$ cat src/rtl/fir_decim_mem_ctrl_if.sv
// Bundle of sample handshake, coefficient-load arbitration, memory control
// and accumulator strobe signals for the polyphase decimator memory controller.
interface fir_decim_mem_ctrl_if #(
  parameter int AW = 8,
  parameter int PW = 7
);
  logic          s_valid;
  logic          s_ready;
  logic          c_load;
  logic          c_busy;
  logic          sample_we;
  logic          sample_en_0;
  logic          sample_en_1;
  logic          coeff_en;
  logic [AW-1:0] sample_addr;
  logic [AW-1:0] coeff_addr;
  logic          mac_valid;
  logic          mac_first;
  logic          mac_done;
  logic [PW-1:0] phase;
  logic          overrun;

  // Handshake: a sample is accepted on a rising edge where s_valid & s_ready
  // are both high; s_ready never depends on s_valid, only on state and c_load.
  modport master (
    input  s_valid, c_load,
    output s_ready, c_busy, sample_we, sample_en_0, sample_en_1, coeff_en,
           sample_addr, coeff_addr, mac_valid, mac_first, mac_done, phase, overrun
  );

  modport slave (
    output s_valid, c_load,
    input  s_ready, c_busy, sample_we, sample_en_0, sample_en_1, coeff_en,
           sample_addr, coeff_addr, mac_valid, mac_first, mac_done, phase, overrun
  );
endinterface

$ cat src/rtl/fir_decim_mem_ctrl.sv
// Sample/coefficient memory sequencer for the polyphase decimator.
// Optional sticky overrun detection is built when FIR_CTRL_OVERRUN_EN is defined.
module fir_decim_mem_ctrl #(
  parameter int MAC_SIZE = 255,
  parameter int D        = 100,
  parameter int AW       = $clog2(MAC_SIZE),
  parameter int PW       = $clog2(D)
) (
  input  logic                    clk,
  input  logic                    rst,
  fir_decim_mem_ctrl_if.master    bus,
  output logic [1:0]              o_dbg_state
);

  typedef enum logic [1:0] {
    IDLE  = 2'd0,
    RUN   = 2'd1,
    DRAIN = 2'd2,
    LOAD  = 2'd3
  } state_t;

  state_t        r_state;
  state_t        w_state_nxt;
  logic [AW-1:0] r_wp;
  logic          r_bank;
  logic [PW-1:0] r_phase;
  logic [AW-1:0] r_i;
  logic          r_mac_valid;
  logic          r_mac_first;
  logic          r_mac_done;

  logic          w_ready;
  logic          w_accept;
  logic          w_last_tap;
  logic          w_last_phase;
  logic [AW:0]   w_rd_sum;
  logic [AW-1:0] w_rd_addr;

  assign w_ready      = (r_state == IDLE) && !bus.c_load;
  assign w_accept     = w_ready && bus.s_valid;
  assign w_last_tap   = (r_i == AW'(MAC_SIZE - 1));
  assign w_last_phase = (r_phase == PW'(D - 1));

  // Newest-first read address (wp-1-i) mod MAC_SIZE, one extra bit so the
  // sum never wraps at 2^AW before the modular correction.
  assign w_rd_sum  = {1'b0, r_wp} + (AW+1)'(MAC_SIZE - 1) - {1'b0, r_i};
  assign w_rd_addr = (w_rd_sum >= (AW+1)'(MAC_SIZE)) ?
                     AW'(w_rd_sum - (AW+1)'(MAC_SIZE)) : AW'(w_rd_sum);

  always_comb begin
    w_state_nxt = r_state;
    case (r_state)
      IDLE: begin
        if (bus.c_load)                     w_state_nxt = LOAD;
        else if (w_accept && w_last_phase)  w_state_nxt = RUN;
      end
      RUN:   if (w_last_tap) w_state_nxt = DRAIN;
      DRAIN: w_state_nxt = IDLE;
      LOAD:  if (!bus.c_load) w_state_nxt = IDLE;
      default: w_state_nxt = IDLE;
    endcase
  end

  always_comb begin
    bus.s_ready     = w_ready;
    bus.c_busy      = 1'b0;
    bus.sample_we   = 1'b0;
    bus.sample_en_0 = 1'b0;
    bus.sample_en_1 = 1'b0;
    bus.coeff_en    = 1'b0;
    bus.sample_addr = '0;
    bus.coeff_addr  = '0;
    case (r_state)
      IDLE: begin
        if (w_accept) begin
          bus.sample_we   = 1'b1;
          bus.sample_addr = r_wp;
          bus.sample_en_0 = !r_bank;
          bus.sample_en_1 = r_bank;
        end
      end
      RUN: begin
        bus.sample_en_0 = 1'b1;
        bus.sample_en_1 = 1'b1;
        bus.coeff_en    = 1'b1;
        bus.sample_addr = w_rd_addr;
        bus.coeff_addr  = r_i;
      end
      LOAD: begin
        bus.c_busy   = 1'b1;
        bus.coeff_en = 1'b1;
      end
      default: ;
    endcase
  end

  always_ff @(posedge clk) begin
    if (rst) begin
      r_state     <= IDLE;
      r_wp        <= '0;
      r_bank      <= 1'b0;
      r_phase     <= '0;
      r_i         <= '0;
      r_mac_valid <= 1'b0;
      r_mac_first <= 1'b0;
      r_mac_done  <= 1'b0;
    end else begin
      r_state <= w_state_nxt;
      // Both banks share one write pointer; it advances once a pair is written.
      if (w_accept) begin
        r_bank  <= !r_bank;
        r_phase <= w_last_phase ? '0 : r_phase + 1'b1;
        if (r_bank) r_wp <= (r_wp == AW'(MAC_SIZE - 1)) ? '0 : r_wp + 1'b1;
      end
      if (r_state == RUN) r_i <= w_last_tap ? '0 : r_i + 1'b1;
      else                r_i <= '0;
      r_mac_valid <= (r_state == RUN);
      r_mac_first <= (r_state == RUN) && (r_i == '0);
      r_mac_done  <= (r_state == RUN) && w_last_tap;
    end
  end

`ifdef FIR_CTRL_OVERRUN_EN
  logic r_overrun;

  always_ff @(posedge clk) begin
    if (rst)
      r_overrun <= 1'b0;
    else if (bus.s_valid && !w_ready && (r_state != LOAD))
      r_overrun <= 1'b1;
  end

  assign bus.overrun = r_overrun;
`else
  assign bus.overrun = 1'b0;
`endif

  assign bus.mac_valid = r_mac_valid;
  assign bus.mac_first = r_mac_first;
  assign bus.mac_done  = r_mac_done;
  assign bus.phase     = r_phase;
  assign o_dbg_state   = r_state;

endmodule

$ cat src/flat_wrapper.sv
// flat-port wrapper written by rule: the top's interface ports become plain ports
module fir_decim_mem_ctrl_flat 
#(
  parameter int MAC_SIZE = 255,
  parameter int D        = 100,
  parameter int AW       = $clog2(MAC_SIZE),
  parameter int PW       = $clog2(D)
)
  (clk, rst, o_dbg_state, bus_s_valid, bus_c_load, bus_s_ready, bus_c_busy, bus_sample_we, bus_sample_en_0, bus_sample_en_1, bus_coeff_en, bus_sample_addr, bus_coeff_addr, bus_mac_valid, bus_mac_first, bus_mac_done, bus_phase, bus_overrun);
  fir_decim_mem_ctrl_if #(.AW(AW), .PW(PW)) bus_i ();
  input  logic clk;
  input  logic rst;
  output logic [1:0] o_dbg_state;
  input wire logic [$bits(bus_i.s_valid)-1:0] bus_s_valid;
  input wire logic [$bits(bus_i.c_load)-1:0] bus_c_load;
  output wire logic [$bits(bus_i.s_ready)-1:0] bus_s_ready;
  output wire logic [$bits(bus_i.c_busy)-1:0] bus_c_busy;
  output wire logic [$bits(bus_i.sample_we)-1:0] bus_sample_we;
  output wire logic [$bits(bus_i.sample_en_0)-1:0] bus_sample_en_0;
  output wire logic [$bits(bus_i.sample_en_1)-1:0] bus_sample_en_1;
  output wire logic [$bits(bus_i.coeff_en)-1:0] bus_coeff_en;
  output wire logic [$bits(bus_i.sample_addr)-1:0] bus_sample_addr;
  output wire logic [$bits(bus_i.coeff_addr)-1:0] bus_coeff_addr;
  output wire logic [$bits(bus_i.mac_valid)-1:0] bus_mac_valid;
  output wire logic [$bits(bus_i.mac_first)-1:0] bus_mac_first;
  output wire logic [$bits(bus_i.mac_done)-1:0] bus_mac_done;
  output wire logic [$bits(bus_i.phase)-1:0] bus_phase;
  output wire logic [$bits(bus_i.overrun)-1:0] bus_overrun;
  assign bus_i.s_valid = bus_s_valid;
  assign bus_i.c_load = bus_c_load;
  assign bus_s_ready = bus_i.s_ready;
  assign bus_c_busy = bus_i.c_busy;
  assign bus_sample_we = bus_i.sample_we;
  assign bus_sample_en_0 = bus_i.sample_en_0;
  assign bus_sample_en_1 = bus_i.sample_en_1;
  assign bus_coeff_en = bus_i.coeff_en;
  assign bus_sample_addr = bus_i.sample_addr;
  assign bus_coeff_addr = bus_i.coeff_addr;
  assign bus_mac_valid = bus_i.mac_valid;
  assign bus_mac_first = bus_i.mac_first;
  assign bus_mac_done = bus_i.mac_done;
  assign bus_phase = bus_i.phase;
  assign bus_overrun = bus_i.overrun;
  fir_decim_mem_ctrl #(.MAC_SIZE(MAC_SIZE), .D(D), .AW(AW), .PW(PW)) u_core (.clk(clk), .rst(rst), .bus(bus_i), .o_dbg_state(o_dbg_state));
endmodule
$ cat config.mk
export PLATFORM = asap7
export DESIGN_NAME = fir_decim_mem_ctrl_flat
export DESIGN_NICKNAME = d
export VERILOG_FILES = /design/src/rtl/fir_decim_mem_ctrl_if.sv /design/src/rtl/fir_decim_mem_ctrl.sv /design/src/flat_wrapper.sv
export SDC_FILE = /design/constraint.sdc
export NUM_CORES = 1
export LEC_CHECK = 0
export BUFFER_PORTS_ARGS = -buffer_cell BUFx2_ASAP7_75t_R
export CORE_MARGIN = 0.5
export CORE_UTILIZATION = 39
export CORNER = BC
export CTS_BUF_LIST = BUFx8_ASAP7_75t_R
export CTS_CLUSTER_SIZE = 20
export DETAILED_ROUTE_END_ITERATION = 16
export SETUP_SLACK_MARGIN = 2.0
export SLEW_MARGIN = 20
export SYNTH_ARGS = -nofsm -noshare
export SYNTH_HDL_FRONTEND = slang
export SYNTH_SLANG_ARGS = --single-unit
$ cat constraint.sdc
# times in ps, capacitances in fF
create_clock -name clk -period 500 [get_ports clk]
set_input_delay 25 -clock clk [delete_from_list [all_inputs] [get_ports clk]]
set_output_delay 25 -clock clk [all_outputs]
set_load 0.5 [all_outputs]
== After elaboration in Yosys (flattened, before gate mapping) ==
Index checks and enable logic that the tools add are counted.

* Register bits after elaboration: 29
* Input port bits: 4
* Output and inout bits: 35
* Logic and storage cells: 57

* $add $sub $neg: 6
* Magnitude comparators: 1
* Equal/unequal tests: 9
* Multiplexer cells: 19
* Bitwise logic cells: 1
* Reduce and logical (&&, ||, !) cells: 13

{| class="wikitable"
|+ Operators with widths
! operator !! number
|-
| $mux W8 || 4
|-
| $add A8 B1 Y8 const B || 2
|-
| $eq A8 B8 Y1 const B || 2
|-
| $pmux W8 S2 || 1
|-
| $add A8 B8 Y9 const B || 1
|-
| $ge A9 B8 Y1 const B || 1
|-
| $sub A9 B8 Y9 || 1
|-
| $logic_not A8 Y1 || 1
|-
| $mux W2 || 4
|-
| $pmux W2 S4 || 1
|-
| $sub A8 B8 Y8 const B || 1
|-
| $add A7 B1 Y7 const B || 1
|-
| $eq A7 B7 Y1 const B || 1
|-
| $mux W7 || 1
|-
| $mux W1 || 6
|-
| $logic_and A1 B1 Y1 || 5
|-
| $eq A2 B2 Y1 const B || 2
|-
| $pmux W1 S2 || 2
|-
| $ne A3 B3 Y1 const B || 1
|-
| $reduce_and A3 Y1 || 1
|-
| $reduce_or A3 Y1 || 1
|-
| $eq A2 B1 Y1 const B || 1
|-
| $logic_not A1 Y1 || 2
|-
| $logic_not A2 Y1 || 1
|-
| other kinds (5) || 5
|}

== Logic depth before layout (Yosys ltp) ==
Gate-level depths: netlist of run 1.

* Depth after elaboration: 7
* Mapped depth: 13
* Depth with buffers taken out: 11

== Worst setup path before layout of run 1 ==
No wires, ideal clock.

* Path type: register to output
* Start: register u_core.r_i[1]
* End: output port bus_sample_addr[3]
* Arrival time: 338.3 ps
* Slack: 136.7 ps
* Stages on the path, launching flop included: 13
* Path buffers: 1
* Cell sequence: DFFHQNx1 XNOR2x2 AO21x1 FAx1 OA31x2 OA31x2 XNOR2x2 AND4x1 AND4x2 OR2x2 BUFx6f AND4x1 AO221x2

* Cells in the longest elaborated chain, start to end: 4
* Elaborated cells on any way between the ends: 5
* Classes of those cells: 2 x add/sub; 1 x order compare; 2 x mux

{| class="wikitable"
|+ RTL lines
! item !! line !! text
|-
| from (decl) || fir_decim_mem_ctrl.sv:27 || <nowiki>logic [AW-1:0] r_i;</nowiki>
|-
| from (signal assigned) || fir_decim_mem_ctrl.sv:115 || <nowiki>if (r_state == RUN) r_i <= w_last_tap ? '0 : r_i + 1'b1;</nowiki>
|-
| $sub A9 B8 Y9 (*) || fir_decim_mem_ctrl.sv:46 || <nowiki>assign w_rd_sum = {1'b0, r_wp} + (AW+1)'(MAC_SIZE - 1) - {1'b0, r_i};</nowiki>
|-
| $sub A8 B8 Y8 / $ge A9 B8 Y1 (equally long branches) || fir_decim_mem_ctrl.sv:48, fir_decim_mem_ctrl.sv:47 ||
|-
| $mux W8 (*) || fir_decim_mem_ctrl.sv:47 || <nowiki>assign w_rd_addr = (w_rd_sum >= (AW+1)'(MAC_SIZE)) ?</nowiki>
|-
| $pmux W8 S2 (*) || fir_decim_mem_ctrl.sv:73 || <nowiki>case (r_state)</nowiki>
|-
| to (decl) || flat_wrapper.sv:22 || <nowiki>output wire logic [$bits(bus_i.sample_addr)-1:0] bus_sample_addr;</nowiki>
|}

Mark *: on every way between the ends. The rest lies on a longest branch, timed or not.

== Worst setup path in the final report of run 1 ==
* Start: register u_core.r_i[0]
* End: output port bus_sample_addr[3]

The elaborated chain is that of the path after synthesis.

==> results of run 1 <==
## final timing paths
check	end	slack, ps	depth (start not counted)
max reg2reg	u_core.bus.phase[5]$_SDFFE_PP0P_	241	7
min	u_core.bus.phase[6]$_SDFFE_PP0P_	2	2
min reg2reg	u_core.bus.phase[6]$_SDFFE_PP0P_	46	2
max	bus_sample_addr[3]	66	12
## area by class of cell
class	instances	share of cell area, %
multi-input combinational	235	61.5
inverter	34	3.60
clock inverter	1	0.212
clock buffer	6	2.54
timing repair buffer	37	6.53
tap	72	5.08
tie	1	0.106
sequential	29	20.5
## cell families after synthesis
group / Yosys count
buffers and inverters: 56
XOR/XNOR: 26
AND/OR/NAND/NOR: 146
other: 1
adder cells (fa/ha/maj): 1
flip-flops: 29
AO/OA/AOI/OAI: 62
## per-stage QoR
stage | utilization [%] | instance area [µm²]
finish | 43.7 | 41.3
global route | 43.7 | 41.3
CTS | 43.7 | 41.3
detailed placement | 42.5 | 40.2
global placement | 42.5 | 40.2
floorplan | - | 37.4
## worst reg2reg max path: stages, from the launching register on
cell      delay (ps)
DFFHQNx1          79
AND3x1            37
NAND2x1           16
OR3x1             29
OR2x2             24
OR3x1             30
XNOR2x2           24
AND2x2            14
## cell usage in the layout (no fill, tap or decap), types with 4 or more instances in the layout
cell and n:
AND2x2 20, AND3x1 38, AND4x1 6, AND5x1 5
AO21x1 18, AO221x2 5, AO32x1 4, BUFx2 37
BUFx8 6, DFFHQNx1 29, INVx1 34, NAND2x1 24
NOR2x1 12, OA21x2 16, OAI21x1 5, OR2x2 9
OR3x1 17, XNOR2x2 15, XOR2x2 9
## metal layers
layer  vias to the layer above  GRT usage, %  wire length (µm)
M7                           -             0                 0
M6                           0             0                 0
M5                           0          2.18                17
M4                          23          1.82                53
M3                         135          15.3               338
M2                        1499          21.6               330
M1                        1143             -                 -
## state kept, by name, summed over array words and instances (netlist names)
| name | flops |
|---|---|
| u_core.bus.mac_valid | 1 |
| u_core.o_dbg_state | 2 |
| u_core.bus.mac_first | 1 |
| u_core.r_wp | 8 |
| u_core.bus.phase | 7 |
| u_core.r_bank | 1 |
| u_core.r_i | 8 |
| u_core.bus.mac_done | 1 |
## power groups by stage
| stage | registers, mW | logic, mW | clock network (mW) |
|---|---|---|---|
| after floorplan | 0.0939 | 0.0248 | 0 |
| after global placement | 0.0960 | 0.0298 | 0 |
| after detailed placement | 0.0960 | 0.0297 | 0 |
| after CTS | 0.0935 | 0.0298 | 0.0894 |
| after global routing | 0.0937 | 0.0312 | 0.0919 |
| final | 0.0935 | 0.0295 | 0.0883 |
==> run_results.csv, run 1 <==
group,metric,value,unit
outcome,run_status,"finished clean",
setup_path,crit_slowest_cell,"DFFHQNx1",
grt,grt_pass1_wl,1.22,mm
route,dr.pass1.iters,3,
final_layout,drive_above_1_share,37.6,%
timing,worst_slew_pin_slew,104,ps
timing,setup-violations-final,0,
timing,fmax,2300,MHz
setup_path,cp_cell_sequence,"INVx1 -> AO21x1 -> FAx1 -> OA31x2 -> OA31x2 -> XNOR2x2 -> AND4x1 -> AND4x2 -> OR2x2 -> AND4x1 -> AO221x2 -> BUFx2",
yosys,synthSimpleGateAreaFrac,36.6,%
timing,fin_skew,1.79,ps
die,core-area,94.5,µm²
power_and_ir_drop,clkPwrFrac,41.8,%
die,rows,36,
yosys,synthTopCellsByArea,"DFFHQNx1, AND3x1, XNOR2x2",
final_layout,layoutNonFillerInstCount,415,
yosys,synth.largest_area_cell,"DFFHQNx1",
clocking,cts_setup_buffers,0,
route,drtAntennaViolNets,0,
grt,grt_use_total,8.37,%
setup_path,worst_r2r_startpoint,"u_core.o_dbg_state[1]$_SDFFE_PP0P_",
placed_design,gp_congestion,0.566,
timing,hold_ws,1.78,ps
clocking,clk_pin_slew,10,ps
placed_design,place_ws,105,ps
route,via_count,2800,
timing,rsz0062_at_grt,"no",
yosys,yosysWarnings,1,
job,drv_cap,0,
route,first_iter_violations,73,
die,floorplan.initialDensity,39.6,%
clocking,cts_root_buf,"BUFx8",
setup_path,cp_data_arrival_time,409,ps
yosys,avgSynthCellArea,0.117,µm²
yosys,synth_compound_area_share,19.5,%
final_layout,nFillCells,528,
clocking,clock-sinks,29,
placed_design,placedCellCount,408,
yosys,synth_common_cells,"AND3x1, INVx1, DFFHQNx1",
setup_path,cp-start-kind,"flip-flop",
setup_path,critPathKind,"flip-flop to output pin",
final_layout,multi_input_area,25.4,µm²
setup_path,crit_start,"u_core.r_i[0]$_SDFF_PP0_",
grt,grt_pass1_vias,2562,
clocking,cts_tree,"done",
power_and_ir_drop,p_sw,0.0503,mW
placed_design,portBuffers,37,
die,die_w,10.8,µm
final_layout,regArea,8.46,µm²
clocking,cts_buffer_depth,2,
yosys,synth_top_area_share,22.6,%
yosys,synthFlopType,"DFFHQNx1",
grt,grt_overflow,0,
power_and_ir_drop,p_sw_share,23.8,%
clocking,cts_hold_buf,0,
grt,grt_max_degree,19,
route,drc_errors,0,
final_layout,antenna_cells,0,
clocking,post_cts_resized,0,
die,ios,39,
final_layout,finalNetCount,348,
power_and_ir_drop,power_frac_comb,14.0,%
route,avgViaCountPerCell,6.75,
setup_path,crit_required,475,ps
yosys,synthAdderAreaFrac,0.545,%
power_and_ir_drop,p_leak,28.2,nW
setup_path,path_delay_family,"simple AND/OR/NAND/NOR gates",
clocking,cts_buffers,5,
yosys,synth-seq-cells,29,
timing,fin_crit_sh,86.8,%
power_and_ir_drop,power_density,5110,mW/mm²
power_and_ir_drop,intPower,0.161,mW
yosys,ys_seq_area_share,22.6,%
die,dieArea,117,µm²
yosys,postSynthCellCount,321,
timing,period_needed,434,ps
power_and_ir_drop,pwr-share-seq,44.2,%
placed_design,hpwl,575,µm
yosys,synth_nets,326,
min_path,hold_path.class,"input pin to flip-flop",
clocking,htree_num_levels,2,
yosys,syn_area,37.4,µm²
yosys,yosys.area_share.xor_xnor,11.2,%
power_and_ir_drop,p_total,0.211,mW
yosys,synth_comb_area_leader,"simple AND/OR/NAND/NOR gates",
timing,slew_headroom,67.7,%
yosys,synth_cell_types,40,
setup_path,critical_path_buf_inv_count,2,
setup_path,end_kind,"output pin",
setup_path,crit_fanout,9,
timing,finalWorstSetupSlack,65.8,ps
timing,tns,0,ps
final_layout,area_growth_syn_to_layout,10.3,%
timing,finalMaxSlewViolations,0,
die,fp.dieH,10.8,µm
route,routedWlPerCell,1.78,µm
yosys,synthArstFlopShare,0,%
clocking,clock_latency,36,ps
setup_path,max_stage_delay,59,ps
timing,hold_violations,0,
yosys,synth_most_common_cell,"AND3x1",
min_path,min_from,"rst",
power_and_ir_drop,vdd_drop_max,1440,µV
route,routed_wl,740,µm
(Power assumes the default switching activity.)
==> inputs of run 2 (changes only) <==
Settings changed: REMOVE_ABC_BUFFERS set to 1.
==> run_results.csv, run 2 (same netlist as run 1, synthesis figures left out) <==
group,metric,value,unit
clocking,clock_latency,37,ps
die,floorplan.initialDensity,39.6,%
die,rows,36,
clocking,cts_tree,"done",
timing,fin_skew,2.42,ps
final_layout,antenna_cells,0,
die,die_w,10.8,µm
final_layout,area_growth_syn_to_layout,10.5,%
final_layout,finalNetCount,348,
min_path,min_from,"rst",
timing,worst_slew_pin_slew,110,ps
clocking,cts_setup_buffers,0,
setup_path,rr_endpoint,"u_core.bus.phase[5]$_SDFFE_PP0P_",
setup_path,rrSetupSlack,239,ps
placed_design,hpwl,576,µm
clocking,cts_buffers,5,
timing,finalWorstSetupSlack,65.0,ps
route,dr.pass1.iters,4,
route,routed_wl,747,µm
timing,hold_ws,1.66,ps
clocking,clock-sinks,29,
setup_path,path_delay_family,"simple AND/OR/NAND/NOR gates",
power_and_ir_drop,pwr-share-seq,43.5,%
setup_path,critPathKind,"flip-flop to output pin",
setup_path,path_depth,12,
clocking,cts_root_buf,"BUFx8",
setup_path,cp_data_arrival_time,410,ps
clocking,cts_hold_buf,0,
min_path,hold_path_depth,2,
route,avgViaCountPerCell,6.84,
setup_path,ff2ff_path_depth,7,
timing,rsz0062_at_grt,"no",
power_and_ir_drop,power_density,5200,mW/mm²
grt,grt_overflow,0,
job,drv_cap,0,
final_layout,final_core_util,43.8,%
die,ios,39,
route,first_iter_violations,63,
route,via_count,2844,
route,drc_errors,0,
grt,grt_use_total,8.35,%
grt,grt_pass1_vias,2549,
placed_design,gp_congestion,0.558,
power_and_ir_drop,p_sw_share,24.7,%
final_layout,drive_above_1_share,37.8,%
setup_path,max_stage_delay,60,ps
clocking,clk_pin_slew,11,ps
min_path,hold_end,"u_core.bus.phase[6]$_SDFFE_PP0P_",
setup_path,worst_r2r_startpoint,"u_core.o_dbg_state[1]$_SDFFE_PP0P_",
setup_path,cp-start-kind,"flip-flop",
route,routedWlPerCell,1.80,µm
timing,hold_violations,0,
placed_design,portBuffers,37,
die,core-area,94.5,µm²
min_path,hold_path.class,"input pin to flip-flop",
clocking,htree_num_levels,2,
setup_path,end_kind,"output pin",
timing,fmax,2300,MHz
final_layout,mostFrequentLayoutCell,"AND3x1",
timing,tns,0,ps
power_and_ir_drop,power_frac_comb,13.7,%
timing,fin_crit_sh,87.0,%
grt,grt_pass1_wl,1.22,mm
outcome,run_status,"finished clean",
final_layout,layout_common_cells,"AND3x1, BUFx2, INVx1",
route,drtAntennaViolNets,0,
route,m3_length,357,µm
power_and_ir_drop,vdd_drop_max,1890,µV
die,dieArea,117,µm²
power_and_ir_drop,intPower,0.162,mW
timing,setup-violations-final,0,
power_and_ir_drop,p_total,0.215,mW
setup_path,crit_required,475,ps
power_and_ir_drop,clkPwrFrac,42.8,%
grt,grt_max_degree,19,
placed_design,place_ws,107,ps
power_and_ir_drop,p_sw,0.0530,mW
clocking,post_cts_resized,0,
die,fp.dieH,10.8,µm
setup_path,crit_fanout,9,
route,drt-m2-wl,314,µm
setup_path,cp_cell_sequence,"INVx1 -> AO21x1 -> FAx1 -> OA31x2 -> OA31x2 -> XNOR2x2 -> AND4x1 -> AND4x2 -> OR2x2 -> AND4x1 -> AO221x2 -> BUFx2",
timing,finalMaxSlewViolations,0,
timing,period_needed,435,ps
power_and_ir_drop,p_leak,28.3,nW
clocking,cts_buffer_depth,2,
setup_path,crit_slowest_cell,"DFFHQNx1",
setup_path,critical_path_buf_inv_count,2,
timing,slew_headroom,65.7,%
route,wl_m4,58,µm
## run 2: cell type report
type	instances	area [µm²]
fill	519	53.1
multi-input combinational	235	25.4
sequential	29	8.46
timing repair buffer	37	2.70
tap	72	2.10
inverter	34	1.49
clock buffer	6	1.05
clock inverter	2	0.160
tie	1	0.0437
## run 2: worst max-delay path by stage
stage / from / slack (ps) / to
after detailed placement: u_core.r_i[0]$_SDFF_PP0_ / 107 / bus_sample_addr[2]
after CTS: u_core.r_i[0]$_SDFF_PP0_ / 67 / bus_sample_addr[2]
after floorplan: u_core.r_i[0]$_SDFF_PP0_ / 136 / bus_sample_addr[2]
final: u_core.r_i[0]$_SDFF_PP0_ / 65 / bus_sample_addr[2]
after global placement: u_core.r_i[0]$_SDFF_PP0_ / 110 / bus_sample_addr[3]
after global routing: u_core.r_i[0]$_SDFF_PP0_ / 54 / bus_sample_addr[2]
## run 2: layer usage
metal | GRT usage (%) | part of all wire [%] | up-vias
M1 | - | - | 1143
M2 | 20.8 | 42 | 1526
M3 | 16.0 | 48 | 149
M4 | 1.57 | 7.8 | 26
M5 | 2.25 | 2.3 | 0
M6 | 0 | 0 | 0
M7 | 0 | 0 | -
## run 2: stage by stage
stage	cell area (µm²)	cells
finish	41.4	416
floorplan	35.4	299
global route	41.4	416
detailed placement	40.2	408
global placement	40.2	408
CTS	41.4	416
## run 2: power groups by stage
stage | Clock, mW | Combinational (mW) | Sequential [mW]
after global placement | 0 | 0.0296 | 0.0960
final | 0.0920 | 0.0294 | 0.0935
after CTS | 0.0932 | 0.0297 | 0.0935
after floorplan | 0 | 0.0207 | 0.0955
after global routing | 0.0961 | 0.0311 | 0.0937
after detailed placement | 0 | 0.0297 | 0.0961
==> inputs of run 3 (changes only) <==
Settings changed: REMOVE_ABC_BUFFERS 1 to unset.
Clock period 500 ps to 360 ps, I/O delays scaled along.
==> run_results.csv, run 3 (same netlist as run 1, synthesis figures left out) <==
group,metric,value,unit
clocking,htree_num_levels,2,
outcome,run_status,"finished, violations left",
setup_path,path_depth,12,
route,avgViaCountPerCell,6.66,
min_path,hold_end,"u_core.bus.phase[6]$_SDFFE_PP0P_",
final_layout,finalNetCount,374,
timing,slew_headroom,73.3,%
grt,grt_use_total,8.57,%
clocking,cts_root_buf,"BUFx8",
placed_design,gp_congestion,0.553,
route,first_iter_violations,38,
final_layout,layout_common_cells,"AND3x1, INVx1, BUFx2",
route,drtAntennaViolNets,0,
timing,finalMaxSlewViolations,0,
timing,fin_crit_sh,105,%
clocking,clock_latency,36,ps
timing,setup-violations-final,7,
min_path,hold_path.class,"input pin to flip-flop",
placed_design,place_ws,13.4,ps
setup_path,rrSetupSlack,124,ps
route,drt-m2-wl,351,µm
final_layout,final_core_util,46.4,%
route,dr.pass1.iters,4,
grt,grt_pass1_vias,2726,
power_and_ir_drop,power_density,6810,mW/mm²
die,fp.dieH,10.8,µm
die,ios,39,
clocking,cts_buffers,5,
setup_path,cp_cell_sequence,"XNOR2x2 -> AO21x1 -> FAx1 -> OA31x2 -> OA31x2 -> XNOR2x2 -> AND4x1 -> AND4x2 -> OA21x2 -> XOR2x2 -> AO32x1 -> BUFx3",
route,via_count,2939,
setup_path,cp-start-kind,"flip-flop",
placed_design,portBuffers,37,
power_and_ir_drop,p_leak,32.0,nW
timing,tns,-90.0,ps
grt,grt_overflow,0,
timing,finalWorstSetupSlack,-16.4,ps
final_layout,nFillCells,524,
final_layout,mostFrequentLayoutCell,"AND3x1",
placed_design,hpwl,611,µm
min_path,hold_path_depth,3,
clocking,cts_buffer_depth,2,
timing,period_needed,376,ps
outcome,violations,"negative setup slack",
final_layout,multi_input_area,25.6,µm²
die,dieArea,117,µm²
setup_path,ff2ff_path_depth,8,
die,core-area,94.5,µm²
route,routedWlPerCell,1.76,µm
setup_path,rr_endpoint,"u_core.bus.phase[5]$_SDFFE_PP0P_",
timing,worst_slew_pin_slew,85.4,ps
die,rows,36,
grt,grt_max_degree,19,
setup_path,crit_slowest_cell,"DFFHQNx1",
clocking,clk_pin_slew,11,ps
timing,hold_violations,0,
clocking,clock-sinks,29,
grt,grt_pass1_wl,1.25,mm
min_path,min_from,"rst",
setup_path,crit_fanout,5,
final_layout,antenna_cells,0,
die,floorplan.initialDensity,39.6,%
timing,fin_skew,1.65,ps
timing,rsz0062_at_grt,"yes",
final_layout,area_growth_syn_to_layout,17.1,%
setup_path,cp_data_arrival_time,358,ps
route,top_layer,"M5",
setup_path,crit_required,342,ps
clocking,cts_tree,"done",
route,wl_m4,42,µm
route,drc_errors,0,
final_layout,drive_above_1_share,42.3,%
route,m3_length,372,µm
setup_path,worst_r2r_startpoint,"u_core.o_dbg_state[1]$_SDFFE_PP0P_",
setup_path,critPathKind,"flip-flop to output pin",
timing,fmax,2660,MHz
setup_path,max_stage_delay,40,ps
job,drv_cap,0,
setup_path,end_kind,"output pin",
setup_path,critical_path_buf_inv_count,1,
setup_path,path_delay_family,"compound AO/OA/AOI/OAI gates",
final_layout,regArea,8.46,µm²
power_and_ir_drop,vdd_drop_max,2690,µV
route,routed_wl,778,µm
die,die_w,10.8,µm
[run 3: changes by cell type in the layout (fill, tap and decap cells not counted), sizes merged]
cell	previous run	this run
BUF	43	69
INV	36	35
[run 3: final cells by class]
| cell class | count | area share [%] |
|---|---|---|
| multi-input combinational | 235 | 58.3 |
| sequential | 29 | 19.3 |
| timing repair buffer | 63 | 11.5 |
| tap | 72 | 4.79 |
| inverter | 34 | 3.39 |
| clock buffer | 6 | 2.39 |
| clock inverter | 1 | 0.199 |
| tie | 1 | 0.0997 |
[run 3: worst min-delay path, stage by stage]
cell and delay [ps]:
BUFx2 10, BUFx2 17, AOI21x1 7
[run 3: per-layer routing]
metal  GRT usage, %  vias up
M2             21.3     1609
M7                0        -
M5             1.92        0
M4             1.36       24
M6                0        0
M3             17.0      112
M1                -     1194
[run 3: worst max-delay path by stage]
stage	to	start
floorplan	bus_sample_addr[3]	u_core.r_i[1]$_SDFF_PP0_
global route	bus_sample_addr[6]	u_core.r_i[1]$_SDFF_PP0_
global placement	bus_sample_addr[2]	u_core.r_i[1]$_SDFF_PP0_
detailed placement	bus_sample_addr[2]	u_core.r_i[1]$_SDFF_PP0_
finish	bus_sample_addr[6]	u_core.r_i[1]$_SDFF_PP0_
CTS	bus_sample_addr[6]	u_core.r_wp[1]$_SDFFE_PP0P_
[run 3: where the power goes]
group / leakage, nW / internal [mW] / switching (mW)
combinational: 26.3 / 0.0250 / 0.0229
clock: 0.978 / 0.0767 / 0.0468
sequential: 4.77 / 0.125 / 0.00188
[run 3: stage by stage]
step / area, µm² / std cells / power [mW] / hold WS [ps]
2_1_floorplan: 37.4 / 321 / 0.165 / 30.5
3_3_place_gp: 41.8 / 427 / 0.177 / 32.4
3_5_place_dp: 41.8 / 427 / 0.177 / 32.4
4_1_cts: 43.8 / 440 / 0.300 / 5.66
5_1_grt: 43.9 / 441 / 0.306 / 5.77
6_report: 43.9 / 441 / 0.299 / 5.91
[run 3: repair_timing]
| action | in CTS | in global routing |
|---|---|---|
| setup buffers | 5 | 1 |
| cloned | 0 | 0 |
| hold buffers | 1 | 0 |
| gates resized for setup | 9 | 0 |
| pin swaps | 12 | 7 |
| endpoints found under the hold margin | 3 | 0 |
| setup endpoints to repair | 7 | 7 |
